## config.mk

```make
export PLATFORM = ihp-sg13g2
export DESIGN_NAME = oflow_fsm_write
export DESIGN_NICKNAME = d
export VERILOG_FILES = /design/src/rtl/oflow_fsm_write.sv
export SDC_FILE = /design/constraint.sdc
export NUM_CORES = 1
export LEC_CHECK = 0
export BUFFER_PORTS_ARGS = -buffer_cell sg13g2_buf_2
export CAP_MARGIN = 15
export CORE_MARGIN = 25
export CORE_UTILIZATION = 35
export CTS_CLUSTER_DIAMETER = 100
export DETAILED_ROUTE_END_ITERATION = 12
export PLACE_DENSITY = 0.61
export SYNTH_ARGS = -nofsm -noshare
export SYNTH_HDL_FRONTEND = slang
export SYNTH_SLANG_ARGS = --single-unit
```

## constraint.sdc

```tcl
create_clock -name clk -period 4.12 [get_ports clk]
set_input_delay 1.236 -clock clk [delete_from_list [all_inputs] [get_ports clk]]
set_output_delay 1.236 -clock clk [all_outputs]
set_load 0.02 [all_outputs]
```

## src/rtl/oflow_fsm_write.sv

```systemverilog
// Write-side sequencer for the optical-flow history-frame buffer; owns per-slot end_pointers.
// Optional overflow_err output enabled by OFLOW_FSM_WRITE_OVERFLOW_EN.
`ifndef OFFSET_WIDTH
`define OFFSET_WIDTH 4
`endif
`ifndef ADDR_WIDTH
`define ADDR_WIDTH 8
`endif
`ifndef TOTAL_FRAME_NUM_WIDTH
`define TOTAL_FRAME_NUM_WIDTH 8
`endif
`ifndef NUM_OF_HISTORY_FRAMES_WIDTH
`define NUM_OF_HISTORY_FRAMES_WIDTH 3
`endif

module oflow_fsm_write_ep #(
  parameter int W = 8
) (
  input  logic         clk,
  input  logic         reset_N,
  input  logic         clr,
  input  logic         ld,
  input  logic [W-1:0] d,
  output logic [W-1:0] q
);
  always_ff @(posedge clk or negedge reset_N)
    if (!reset_N)  q <= '0;
    else if (clr)  q <= '0;
    else if (ld)   q <= d;
endmodule

module oflow_fsm_write #(
  parameter int MAX_HISTORY = 5,
  parameter int MAX_LINES   = 2**`OFFSET_WIDTH
) (
  input  logic                                     clk,
  input  logic                                     reset_N,
  input  logic [`TOTAL_FRAME_NUM_WIDTH-1:0]        frame_num,
  input  logic [`NUM_OF_HISTORY_FRAMES_WIDTH-1:0]  num_of_history_frames,
  input  logic                                     start_write,
  input  logic                                     valid_in,
  input  logic                                     last_in,
  output logic                                     ready,
  output logic                                     we,
  output logic [`TOTAL_FRAME_NUM_WIDTH-1:0]        frame_to_write,
  output logic [`OFFSET_WIDTH-1:0]                 offset_0,
  output logic [`OFFSET_WIDTH-1:0]                 offset_1,
  output logic [MAX_HISTORY-1:0][`ADDR_WIDTH-1:0]  end_pointers,
`ifdef OFLOW_FSM_WRITE_OVERFLOW_EN
  output logic                                     overflow_err,
`endif
  output logic                                     done_write
);
  localparam int OW = `OFFSET_WIDTH;
  localparam int AW = `ADDR_WIDTH;
  localparam int FW = `TOTAL_FRAME_NUM_WIDTH;
  localparam int HW = `NUM_OF_HISTORY_FRAMES_WIDTH;
  localparam int SW = (MAX_HISTORY > 1) ? $clog2(MAX_HISTORY) : 1;

  localparam logic [1:0] IDLE_ST  = 2'd0;
  localparam logic [1:0] CLEAR_ST = 2'd1;
  localparam logic [1:0] WRITE_ST = 2'd2;
  localparam logic [1:0] DONE_ST  = 2'd3;

  logic [1:0]    state;
  logic [OW-1:0] counter_offset;
  logic [SW-1:0] slot;
  logic [HW-1:0] n_eff;
  logic          handshake, at_max, commit;
  logic [OW:0]   cnt_inc;
  logic [AW-1:0] commit_val;

  always_comb begin
    n_eff = num_of_history_frames;
    if (num_of_history_frames == '0)                   n_eff = HW'(1);
    else if (int'(num_of_history_frames) > MAX_HISTORY) n_eff = HW'(MAX_HISTORY);
  end

  assign ready      = (state == WRITE_ST);
  assign handshake  = valid_in && ready;
  assign we         = handshake;
  assign done_write = (state == DONE_ST);
  assign offset_0   = counter_offset;
  assign offset_1   = '0;
  assign at_max     = (counter_offset == OW'(MAX_LINES - 1));
  assign commit     = handshake && (last_in || at_max);
  // One extra bit so a full slot commits MAX_LINES rather than wrapping to 0.
  assign cnt_inc    = {1'b0, counter_offset} + {{OW{1'b0}}, 1'b1};
  assign commit_val = AW'(cnt_inc);

  always_ff @(posedge clk or negedge reset_N) begin
    if (!reset_N) begin
      state          <= IDLE_ST;
      counter_offset <= '0;
      slot           <= '0;
      frame_to_write <= '0;
    end else begin
      case (state)
        IDLE_ST: if (start_write) begin
          frame_to_write <= frame_num;
          slot           <= SW'(frame_num % FW'(n_eff));
          state          <= CLEAR_ST;
        end
        CLEAR_ST: begin
          counter_offset <= '0;
          state          <= WRITE_ST;
        end
        WRITE_ST: if (handshake) begin
          counter_offset <= counter_offset + 1'b1;
          if (commit) state <= DONE_ST;
        end
        default: state <= IDLE_ST;
      endcase
    end
  end

  for (genvar i = 0; i < MAX_HISTORY; i++) begin : g_slot
    oflow_fsm_write_ep #(.W(AW)) u_ep (
      .clk     (clk),
      .reset_N (reset_N),
      .clr     ((state == CLEAR_ST) && (slot == SW'(i))),
      .ld      (commit && (slot == SW'(i))),
      .d       (commit_val),
      .q       (end_pointers[i])
    );
  end

`ifdef OFLOW_FSM_WRITE_OVERFLOW_EN
  always_ff @(posedge clk or negedge reset_N) begin
    if (!reset_N)                                  overflow_err <= 1'b0;
    else if (state == IDLE_ST && start_write)      overflow_err <= 1'b0;
    else if (commit && !last_in)                   overflow_err <= 1'b1;
    else if (state == DONE_ST && valid_in)         overflow_err <= 1'b1;
  end
`endif
endmodule

```

==> results of run 1 <==
==> registers in the layout, indices dropped and copies added (netlist names) <==
signal	count
offset_0	4
state	2
slot	3
g_slot.u_ep.q	25
frame_to_write	8
==> placed cells by master, fill, tap and decap left out, drive strengths merged <==
cell,n
nor4,5
xor2,5
nor3,17
o21ai,33
xnor2,11
buf,199
and3,2
a21o,22
nand4,12
mux2,47
or2,6
or3,1
nor2b,11
nand2b,10
nand2,27
a221oi,17
dfrbpq,42
nand3,19
and4,6
or4,2
tielo,19
and2,14
inv,25
nor2,37
a21oi,30
nand3b,11
a22oi,11
==> critical path: cells and delay by family <==
family / cells / cell delay [ps]
buf+inv: 7 / 760
compound gates: 8 / 1070
simple gates: 3 / 520
mux: 3 / 430
xor+xnor: 1 / 130
==> final cells by class <==
type	instances	area share, %
inverters	19	1.25
flip-flops and latches	42	24.8
tie cells	19	1.66
clock inverters	6	0.393
multi-input cells	356	48.1
repair buffers	190	21.2
clock buffers	9	2.56
==> stage by stage <==
| stage | area (µm²) | setup slack [ps] | util [%] |
|---|---|---|---|
| detailed placement | 7630 | -146 | 40.3 |
| CTS | 7880 | 33.2 | 41.6 |
| floorplan | 6960 | 63.1 | - |
| finish | 8310 | 37.6 | 43.9 |
| global route | 8310 | -158 | 43.9 |
| global placement | 7630 | -57.8 | 40.3 |
==> cell usage after synthesis (8+ instances only) <==
master    instances
inv_1            19
o21ai_1          33
nand4_1          12
buf_8             8
mux2_1           45
a21o_1           22
nor2b_1           9
nand2_1          27
buf_1            42
a221oi_1         17
nand3b_1         11
xnor2_1          11
nor2_1           37
buf_2             9
nor3_1           17
a22oi_1          11
a21oi_1          29
nand2b_1          9
dfrbpq_1         42
nand3_1          19
and2_1           14
==> kinds of logic (layout without fill, tap and decap cells) <==
logic type / count (synthesis) / in the layout / synth area share, %
compound gates: 113 / 113 / 17.9
xor+xnor: 16 / 16 / 3.40
buf+inv: 82 / 224 / 11.7
flops: 42 / 42 / 30.1
mux: 47 / 47 / 12.5
other cells: 1 / 19 / 0.106
simple gates: 180 / 180 / 24.3
==> layer usage <==
layer	GRT usage [%]	up-vias	share of wire (%)
Metal4	0.0984	2	4.1
Metal5	0	-	0.024
Metal1	-	2025	-
Metal2	15.3	1829	52
Metal3	9.45	146	44
==> worst paths after layout <==
check                                         startpoint             endpoint  slack [ps]  depth (start not counted)
worst min-delay path                 g_slot[1].u_ep.q[2]  g_slot[1].u_ep.q[2]         310                          1
min in group asynchronous                        reset_N  g_slot[2].u_ep.q[2]        1260                          1
worst min register to register       g_slot[1].u_ep.q[2]  g_slot[1].u_ep.q[2]         310                          1
max in group asynchronous                        reset_N  g_slot[0].u_ep.q[1]        2130                          4
worst max register to register                  state[0]  g_slot[4].u_ep.q[2]        2380                          5
worst max-delay path            num_of_history_frames[1]              slot[1]          40                         22
==> power groups by stage <==
stage               clock network, mW  registers (mW)  logic [mW]
floorplan                           0           0.884       0.405
global placement                    0           0.840       0.676
detailed placement                  0           0.843       0.690
CTS                             0.273           0.841       0.692
global route                    0.290           0.855       0.789
finish                          0.268           0.836       0.718
==> repair_timing <==
action | in CTS | in global routing
setup buffers | 0 | 19
endpoints found under the setup margin | 0 | 3
resized for setup | 0 | 40
==> flow_summary_export.csv, run 1 <==
group,metric,value,unit
sta,tightestPinTransition,712,ps
power_and_ir_drop,p_leak,708,nW
drt,ant_nets,0,
power_and_ir_drop,p_seq_share,45.9,%
sta,drv_fanout,0,
clock_network,cts_made_buffers,9,
sta,relSlewSlack,71.6,%
power_and_ir_drop,total_power,1.82,mW
sta,fmax,245,MHz
power_and_ir_drop,power.share.combinational,39.4,%
sta,slew_violations,0,
global_route,grt_max_degree,9,
global_route,grt_usage,6.06,%
layout,nFillCells,1200,
power_and_ir_drop,p_clk_share,14.7,%
yosys,synth_flop_cell,"dfrbpq_1",
power_and_ir_drop,power_density,219,mW/mm²
global_route,grt_pass1_vias,3855,
floorplan,die_w,190,µm
clock_network,cts.sinks,42,
critical_path,worstPathRequired,4170,ps
sta,grt_setup_unrepaired,"true",
layout,multi_input_area,0.00400,mm²
layout,drive_gt1_share,16.5,%
clock_network,hold_buffers,0,
yosys,ys_seq_area_share,30.1,%
critical_path,cp.arrival,4140,ps
layout,syn_to_final_growth,21.6,%
yosys,syn-cell-area,0.00683,mm²
layout,fin_nets,653,
drt,drt-metal2-wl,8590,µm
sta,finalCritPeriodShare,99.1,%
floorplan,die-area,0.0360,mm²
drt,wl_metal3,7360,µm
drt,drt_wl_total,16600,µm
power_and_ir_drop,switchingPower,0.557,mW
placement,port_buffers,55,
yosys,synth_top_area_share,30.1,%
drt,vias,4002,
clock_network,root_buffer,"buf_8",
global_route,antenna_found_initial,0,
drt,via_per_inst,6.24,
drt,drt_iter0_drc,363,
power_and_ir_drop,intPower,1.26,mW
clock_network,clkSlewWorstSetupHoldPaths,30,ps
power_and_ir_drop,ir_drop,4.03,mV
global_route,grt_pass1_wl,25800,µm
floorplan,coreArea,0.0189,mm²
drt,wl_metal4,686,µm
layout,n_antenna_cell,0,
sta,hold_slack,314,ps
worst_hold_path,min_path_type,"flop to flop",
critical_path,cp_max_fo,8,
layout,layout.cells.non_filler,641,
run,cap_violations,0,
critical_path,worst-setup-path-type,"input port to flop",
critical_path,max_stage_delay,220,ps
drt,dr.pass1.iters,4,
yosys,syn_avg_cell_area,14.2,µm²
critical_path,worstSetupStartpointType,"input port",
clock_network,cts-htree-levels,3,
floorplan,num_tap_cells,0,
floorplan,pin_count,75,
yosys,yosys.area.top_type,"dfrbpq_1",
placement,routabilityCongestion,0.548,
layout,seqCellArea,0.00206,mm²
sta,finalSetupViolations,0,
clock_network,tritoncts,"done",
placement,dp_cells,607,
critical_path,crit_slowest_cell,"a221oi_1",
yosys,ys_ff_latch,42,
drt,route.detailed.drc,0,
sta,fin_tns_setup,0,ps
yosys,yosys-top-cells-area,"dfrbpq_1, mux2_1, buf_1",
yosys,synthCells,481,
status,status,"complete, no violations",
floorplan,rows,36,
critical_path,end_kind,"flop",
critical_path,cpMostUsedCell,"a221oi_1",
sta,hold_violations,0,
clock_network,clk_path_buf_depth,2,
placement,hpwl,13600,µm
yosys,ys_types,36,
floorplan,start_util,36.1,%
sta,fin_crit,4080,ps
power_and_ir_drop,swShare,30.6,%
critical_path,crit_chain,"buf_4 -> buf_2 -> buf_2 -> a21oi_1 -> nor4_1 -> mux2_1 -> a221oi_1 -> buf_4 -> buf_1 -> a221oi_1 -> a21oi_2 -> a221oi_1 -> o21ai_1 -> buf_1 -> a21o_1 -> a221oi_1 -> nand4_1 -> buf_2 -> mux2_1 -> nand4_1 -> xnor2_1 -> mux2_1",
clock_network,clkLatencyLatePin,170,ps
global_route,overflow,0,
floorplan,die_h,190,µm
drt,avgRoutedWirePerCell,26.0,µm
yosys,yosys_warnings,1,
sta,finalClockSkew,1.88,ps
Power figures use the tool's default switching activity.
==> run 2, diff against run 1 <==
Settings changed: PLACE_DENSITY 0.61 to 0.59.
Clock period 4.12 ns to 4.9 ns, I/O delays scaled along.
==> flow_summary_export.csv, run 2 (synthesis gave the netlist of run 1 again) <==
group,metric,value,unit
placement,port_buffers,55,
floorplan,coreArea,0.0189,mm²
sta,finalClockSkew,3.06,ps
sta,fmax,215,MHz
layout,layout_commonest_cell,"buf_2",
power_and_ir_drop,power_density,200,mW/mm²
sta,finalSetupViolations,0,
clock_network,tritoncts,"done",
sta,fin_crit,4640,ps
global_route,grt_pass1_wl,23800,µm
global_route,grt_pass1_vias,3622,
power_and_ir_drop,switchingPower,0.448,mW
drt,avgRoutedWirePerCell,27.5,µm
global_route,grt_max_degree,9,
layout,n_antenna_cell,0,
drt,drt_wl_total,15200,µm
critical_path,crit_chain,"buf_2 -> buf_1 -> buf_1 -> inv_1 -> nor2_1 -> nor3_1 -> mux2_1 -> a221oi_1 -> buf_1 -> mux2_2 -> a221oi_1 -> a21oi_1 -> o21ai_1 -> nand4_1 -> a22oi_1 -> nand4_1 -> mux2_1 -> nand4_1 -> xnor2_1 -> mux2_1",
sta,hold_violations,0,
critical_path,max_stage_delay,250,ps
sta,drv_fanout,0,
placement,hpwl,12500,µm
critical_path,cp_max_fo,8,
floorplan,pin_count,75,
power_and_ir_drop,power.share.combinational,36.7,%
floorplan,die-area,0.0360,mm²
drt,via_per_inst,6.68,
layout,layout.cells.non_filler,551,
power_and_ir_drop,p_seq_share,47.8,%
global_route,overflow,0,
placement,routabilityCongestion,0.526,
sta,tightestPinTransition,715,ps
sta,grt_setup_unrepaired,"false",
layout,syn_to_final_growth,7.44,%
sta,relSlewSlack,71.5,%
sta,slew_violations,0,
clock_network,root_buffer,"buf_8",
sta,fin_tns_setup,0,ps
clock_network,cts_resized,0,
clock_network,hold_buffers,0,
floorplan,die_h,190,µm
drt,dr.pass1.iters,5,
floorplan,start_util,36.1,%
worst_hold_path,min_path_type,"flop to flop",
run,cap_violations,0,
sta,hold_slack,315,ps
layout,seqCellArea,0.00206,mm²
critical_path,crit_slowest_cell,"mux2_2",
clock_network,clkLatencyLatePin,170,ps
power_and_ir_drop,swShare,30.5,%
global_route,grt_usage,5.62,%
critical_path,worstSetupStartpointType,"input port",
critical_path,worst-setup-path-type,"input port to flop",
power_and_ir_drop,intPower,1.02,mW
sta,finalCritPeriodShare,94.7,%
clock_network,cts-htree-levels,3,
floorplan,die_w,190,µm
placement,dp_cells,536,
clock_network,cts_made_buffers,9,
clock_network,post-cts-setup-buffer-count,0,
drt,drt_iter0_drc,355,
power_and_ir_drop,p_clk_share,15.5,%
drt,vias,3678,
layout,multi_input_area,0.00397,mm²
power_and_ir_drop,total_power,1.47,mW
layout,layout_common_cells,"buf_2, mux2_1, buf_1",
layout,nFillCells,1269,
global_route,antenna_found_initial,0,
critical_path,worstPathRequired,4950,ps
status,status,"complete, no violations",
floorplan,rows,36,
drt,route.detailed.drc,0,
critical_path,end_kind,"flop",
layout,utilization,38.7,%
layout,drive_gt1_share,13.1,%
power_and_ir_drop,p_leak,746,nW
layout,regMostFlops,"g_slot.u_ep.q",
clock_network,clk_path_buf_depth,2,
layout,fin_nets,563,
clock_network,cts.sinks,42,
drt,ant_nets,0,
critical_path,cp.arrival,4700,ps
floorplan,num_tap_cells,0,
clock_network,clkSlewWorstSetupHoldPaths,30,ps
power_and_ir_drop,ir_drop,2.38,mV
layout,largest_reg_flops,25,
## run 2: cell count changes in the layout (fill, tap and decap cells not counted), sizes merged
cell,change
buf,-90
## run 2: final timing paths
check | cells after the start | slack (ps) | end | start
worst min-delay path | 1 | 310 | g_slot[2].u_ep.q[2] | g_slot[2].u_ep.q[2]
max in group asynchronous | 3 | 2920 | g_slot[4].u_ep.q[1] | reset_N
worst max register to register | 6 | 3210 | g_slot[4].u_ep.q[4] | state[1]
min in group asynchronous | 1 | 1500 | offset_0[2] | reset_N
worst min register to register | 1 | 310 | g_slot[2].u_ep.q[2] | g_slot[2].u_ep.q[2]
worst max-delay path | 20 | 260 | slot[1] | num_of_history_frames[2]
## run 2: critical path: cells and delay by family
| kind | cells | cell delay (ps) |
|---|---|---|
| and+or+nand+nor | 5 | 800 |
| buffers and inverters | 5 | 810 |
| muxes | 4 | 700 |
| AOI/OAI and AO/OA | 5 | 780 |
| xor gates and xnor gates | 1 | 130 |
## run 2: metrics by stage
stage	area (µm²)	setup WS, ps
after floorplan	6960	609
after global placement	7090	143
after detailed placement	7090	154
after CTS	7340	345
after global routing	7340	2.02
final	7340	259
## run 2: power by group through the flow
stage	Combinational (mW)	Sequential, mW	Clock [mW]
floorplan	0.341	0.743	0
global placement	0.539	0.707	0
detailed placement	0.543	0.709	0
CTS	0.544	0.707	0.231
global route	0.592	0.719	0.245
finish	0.539	0.703	0.228
## run 2: metal layers
metal   routed length [µm]  global-route usage [%]
Metal5                  22                       0
Metal4                 519                       0
Metal3                6780                    8.72
Metal2                7860                    14.4
## run 2: cell type report
cell class / instances / area share [%]
flip-flops and latches: 42 / 28.0
repair buffers: 100 / 11.3
clock inverters: 6 / 0.445
multi-input cells: 356 / 54.1
tie cells: 19 / 1.88
clock buffers: 9 / 2.89
inverters: 19 / 1.41
==> run 3, diff against run 2 <==
Settings changed: CORE_UTILIZATION 35 to 54, PLACE_DENSITY 0.59 to 0.82.
==> flow_summary_export.csv, run 3 (synthesis gave the netlist of run 1 again) <==
group,metric,value,unit
status,status,"complete, no violations",
sta,finalClockSkew,5.89,ps
critical_path,crit_chain,"buf_2 -> buf_1 -> nand2b_1 -> a21o_1 -> nand3_1 -> buf_1 -> a22oi_1 -> nand2b_2 -> a21o_1 -> a221oi_1 -> a221oi_1 -> o21ai_1 -> nand4_1 -> a22oi_1 -> nand4_1 -> mux2_1 -> nand4_1 -> xnor2_1 -> mux2_1",
layout,regMostFlops,"g_slot.u_ep.q",
clock_network,root_buffer,"buf_4",
floorplan,rows,29,
critical_path,max_stage_delay,250,ps
critical_path,cp_max_fo,8,
global_route,grt_max_degree,9,
placement,dp_cells,532,
critical_path,r2r-end,"g_slot[4].u_ep.q[2]",
layout,drive_gt1_share,13.5,%
placement,dpl_cell_area,0.00707,mm²
worst_hold_path,min_path_cells,1,
placement,routabilityCongestion,0.548,
critical_path,critPathTopFamily,"compound AO/OA/AOI/OAI gates",
floorplan,coreArea,0.0123,mm²
placement,hpwl,12200,µm
critical_path,cp.depth,19,
critical_path,cp.arrival,4730,ps
critical_path,ff2ff_setup_slack,3160,ps
global_route,grt_pass1_wl,23500,µm
global_route,grt_usage,7.63,%
worst_hold_path,min_path_type,"flop to flop",
power_and_ir_drop,switchingPower,0.443,mW
sta,finalCritPeriodShare,94.4,%
placement,post-place-ws,154,ps
clock_network,cts_resized,0,
sta,fin_crit,4630,ps
drt,dr.pass1.iters,5,
floorplan,start_util,55.7,%
global_route,antenna_found_initial,0,
drt,drt_iter0_drc,242,
clock_network,cts_made_buffers,9,
floorplan,die_h,162,µm
power_and_ir_drop,power.share.combinational,39.5,%
run,cap_violations,0,
power_and_ir_drop,ir_drop,3.17,mV
drt,vias,3724,
critical_path,crit_slowest_cell,"a22oi_1",
layout,largest_reg_flops,25,
clock_network,cts.sinks,42,
power_and_ir_drop,p_seq_share,50.1,%
sta,setup_ws,274,ps
global_route,grt_pass1_vias,3660,
power_and_ir_drop,p_clk_share,10.4,%
sta,slew_violations,0,
sta,finalSetupViolations,0,
critical_path,reg2reg_from,"state[1]",
clock_network,clkLatencyLatePin,220,ps
placement,port_buffers,55,
global_route,overflow,0,
sta,tightestPinTransition,721,ps
layout,fin_nets,559,
layout,layout.cells.non_filler,547,
floorplan,die_w,162,µm
layout,syn_to_final_growth,5.87,%
sta,drv_fanout,0,
worst_hold_path,hold_end,"frame_to_write[7]",
layout,n_antenna_cell,0,
power_and_ir_drop,swShare,31.7,%
layout,layout_common_cells,"buf_2, mux2_1, dfrbpq_1",
critical_path,cpMostUsedCell,"nand4_1",
drt,route.detailed.drc,0,
floorplan,die-area,0.0264,mm²
layout,finish.instance_area,0.00723,mm²
floorplan,num_tap_cells,0,
drt,drt_wl_total,15000,µm
critical_path,end_kind,"flop",
worst_hold_path,min-delay-start,"frame_to_write[7]",
power_and_ir_drop,power_density,193,mW/mm²
critical_path,critPathBufInv,3,
floorplan,pin_count,75,
clock_network,clkSlewWorstSetupHoldPaths,40,ps
layout,nFillCells,679,
critical_path,worstPathRequired,5000,ps
drt,via_per_inst,6.81,
sta,fmax,216,MHz
drt,avgRoutedWirePerCell,27.4,µm
sta,relSlewSlack,71.2,%
critical_path,worstSetupStartpointType,"input port",
layout,layout_commonest_cell,"buf_2",
power_and_ir_drop,intPower,0.952,mW
sta,fin_tns_setup,0,ps
clock_network,clk_path_buf_depth,2,
sta,hold_violations,0,
power_and_ir_drop,p_leak,349,nW
clock_network,hold_buffers,0,
sta,grt_setup_unrepaired,"false",
drt,ant_nets,0,
clock_network,tritoncts,"done",
clock_network,cts-htree-levels,3,
critical_path,worst-setup-path-type,"input port to flop",
clock_network,post-cts-setup-buffer-count,0,
critical_path,worst-r2r-cell-count,6,
run 3: cell count changes in the layout (fill, tap and decap cells not counted), sizes merged:
cell / change
buf: -4
run 3: per-stage QoR:
step,total power [mW],util (%),hold slack (ps)
detailed placement,1.25,57.7,310
global placement,1.23,57.7,307
finish,1.39,59.0,317
floorplan,1.08,-,300
global route,1.47,59.0,334
CTS,1.40,59.0,321
run 3: layer usage:
metal | GRT usage (%) | vias to the layer above | routed length, µm
Metal5 | 0 | - | 26
Metal4 | 0.258 | 3 | 732
Metal3 | 11.2 | 161 | 6390
Metal2 | 20.1 | 1729 | 7850
Metal1 | - | 1831 | -
run 3: worst register-to-register path, delay by kind of cell, from the launching register on:
kind / cells / stage delay (ps)
DFF: 1 / 250
muxes: 1 / 290
and+or+nand+nor: 5 / 1080
run 3: worst max path at each step:
stage | from | to | slack, ps
floorplan | num_of_history_frames[1] | slot[1] | 610
global placement | frame_num[5] | slot[1] | 290
detailed placement | frame_num[5] | slot[1] | 150
CTS | frame_num[5] | slot[1] | 390
global route | num_of_history_frames[0] | slot[1] | 30
finish | frame_num[5] | slot[1] | 270
run 3: power by group through the flow:
| stage | clock network [mW] | logic [mW] | registers (mW) |
|---|---|---|---|
| floorplan | 0 | 0.341 | 0.743 |
| global placement | 0 | 0.530 | 0.702 |
| detailed placement | 0 | 0.546 | 0.705 |
| CTS | 0.147 | 0.550 | 0.701 |
| global route | 0.163 | 0.600 | 0.712 |
| finish | 0.145 | 0.551 | 0.699 |
run 3: layout make-up:
type                            instances  area, µm²  share of cell area [%]
Clock buffer                            9        131                    1.81
Clock inverter                          6       32.7                   0.452
Inverter                               19        103                    1.43
Multi-Input combinational cell        356       3970                    54.9
Sequential cell                        42       2060                    28.4
Tie cell                               19        138                    1.91
Timing Repair Buffer                   96        802                    11.1
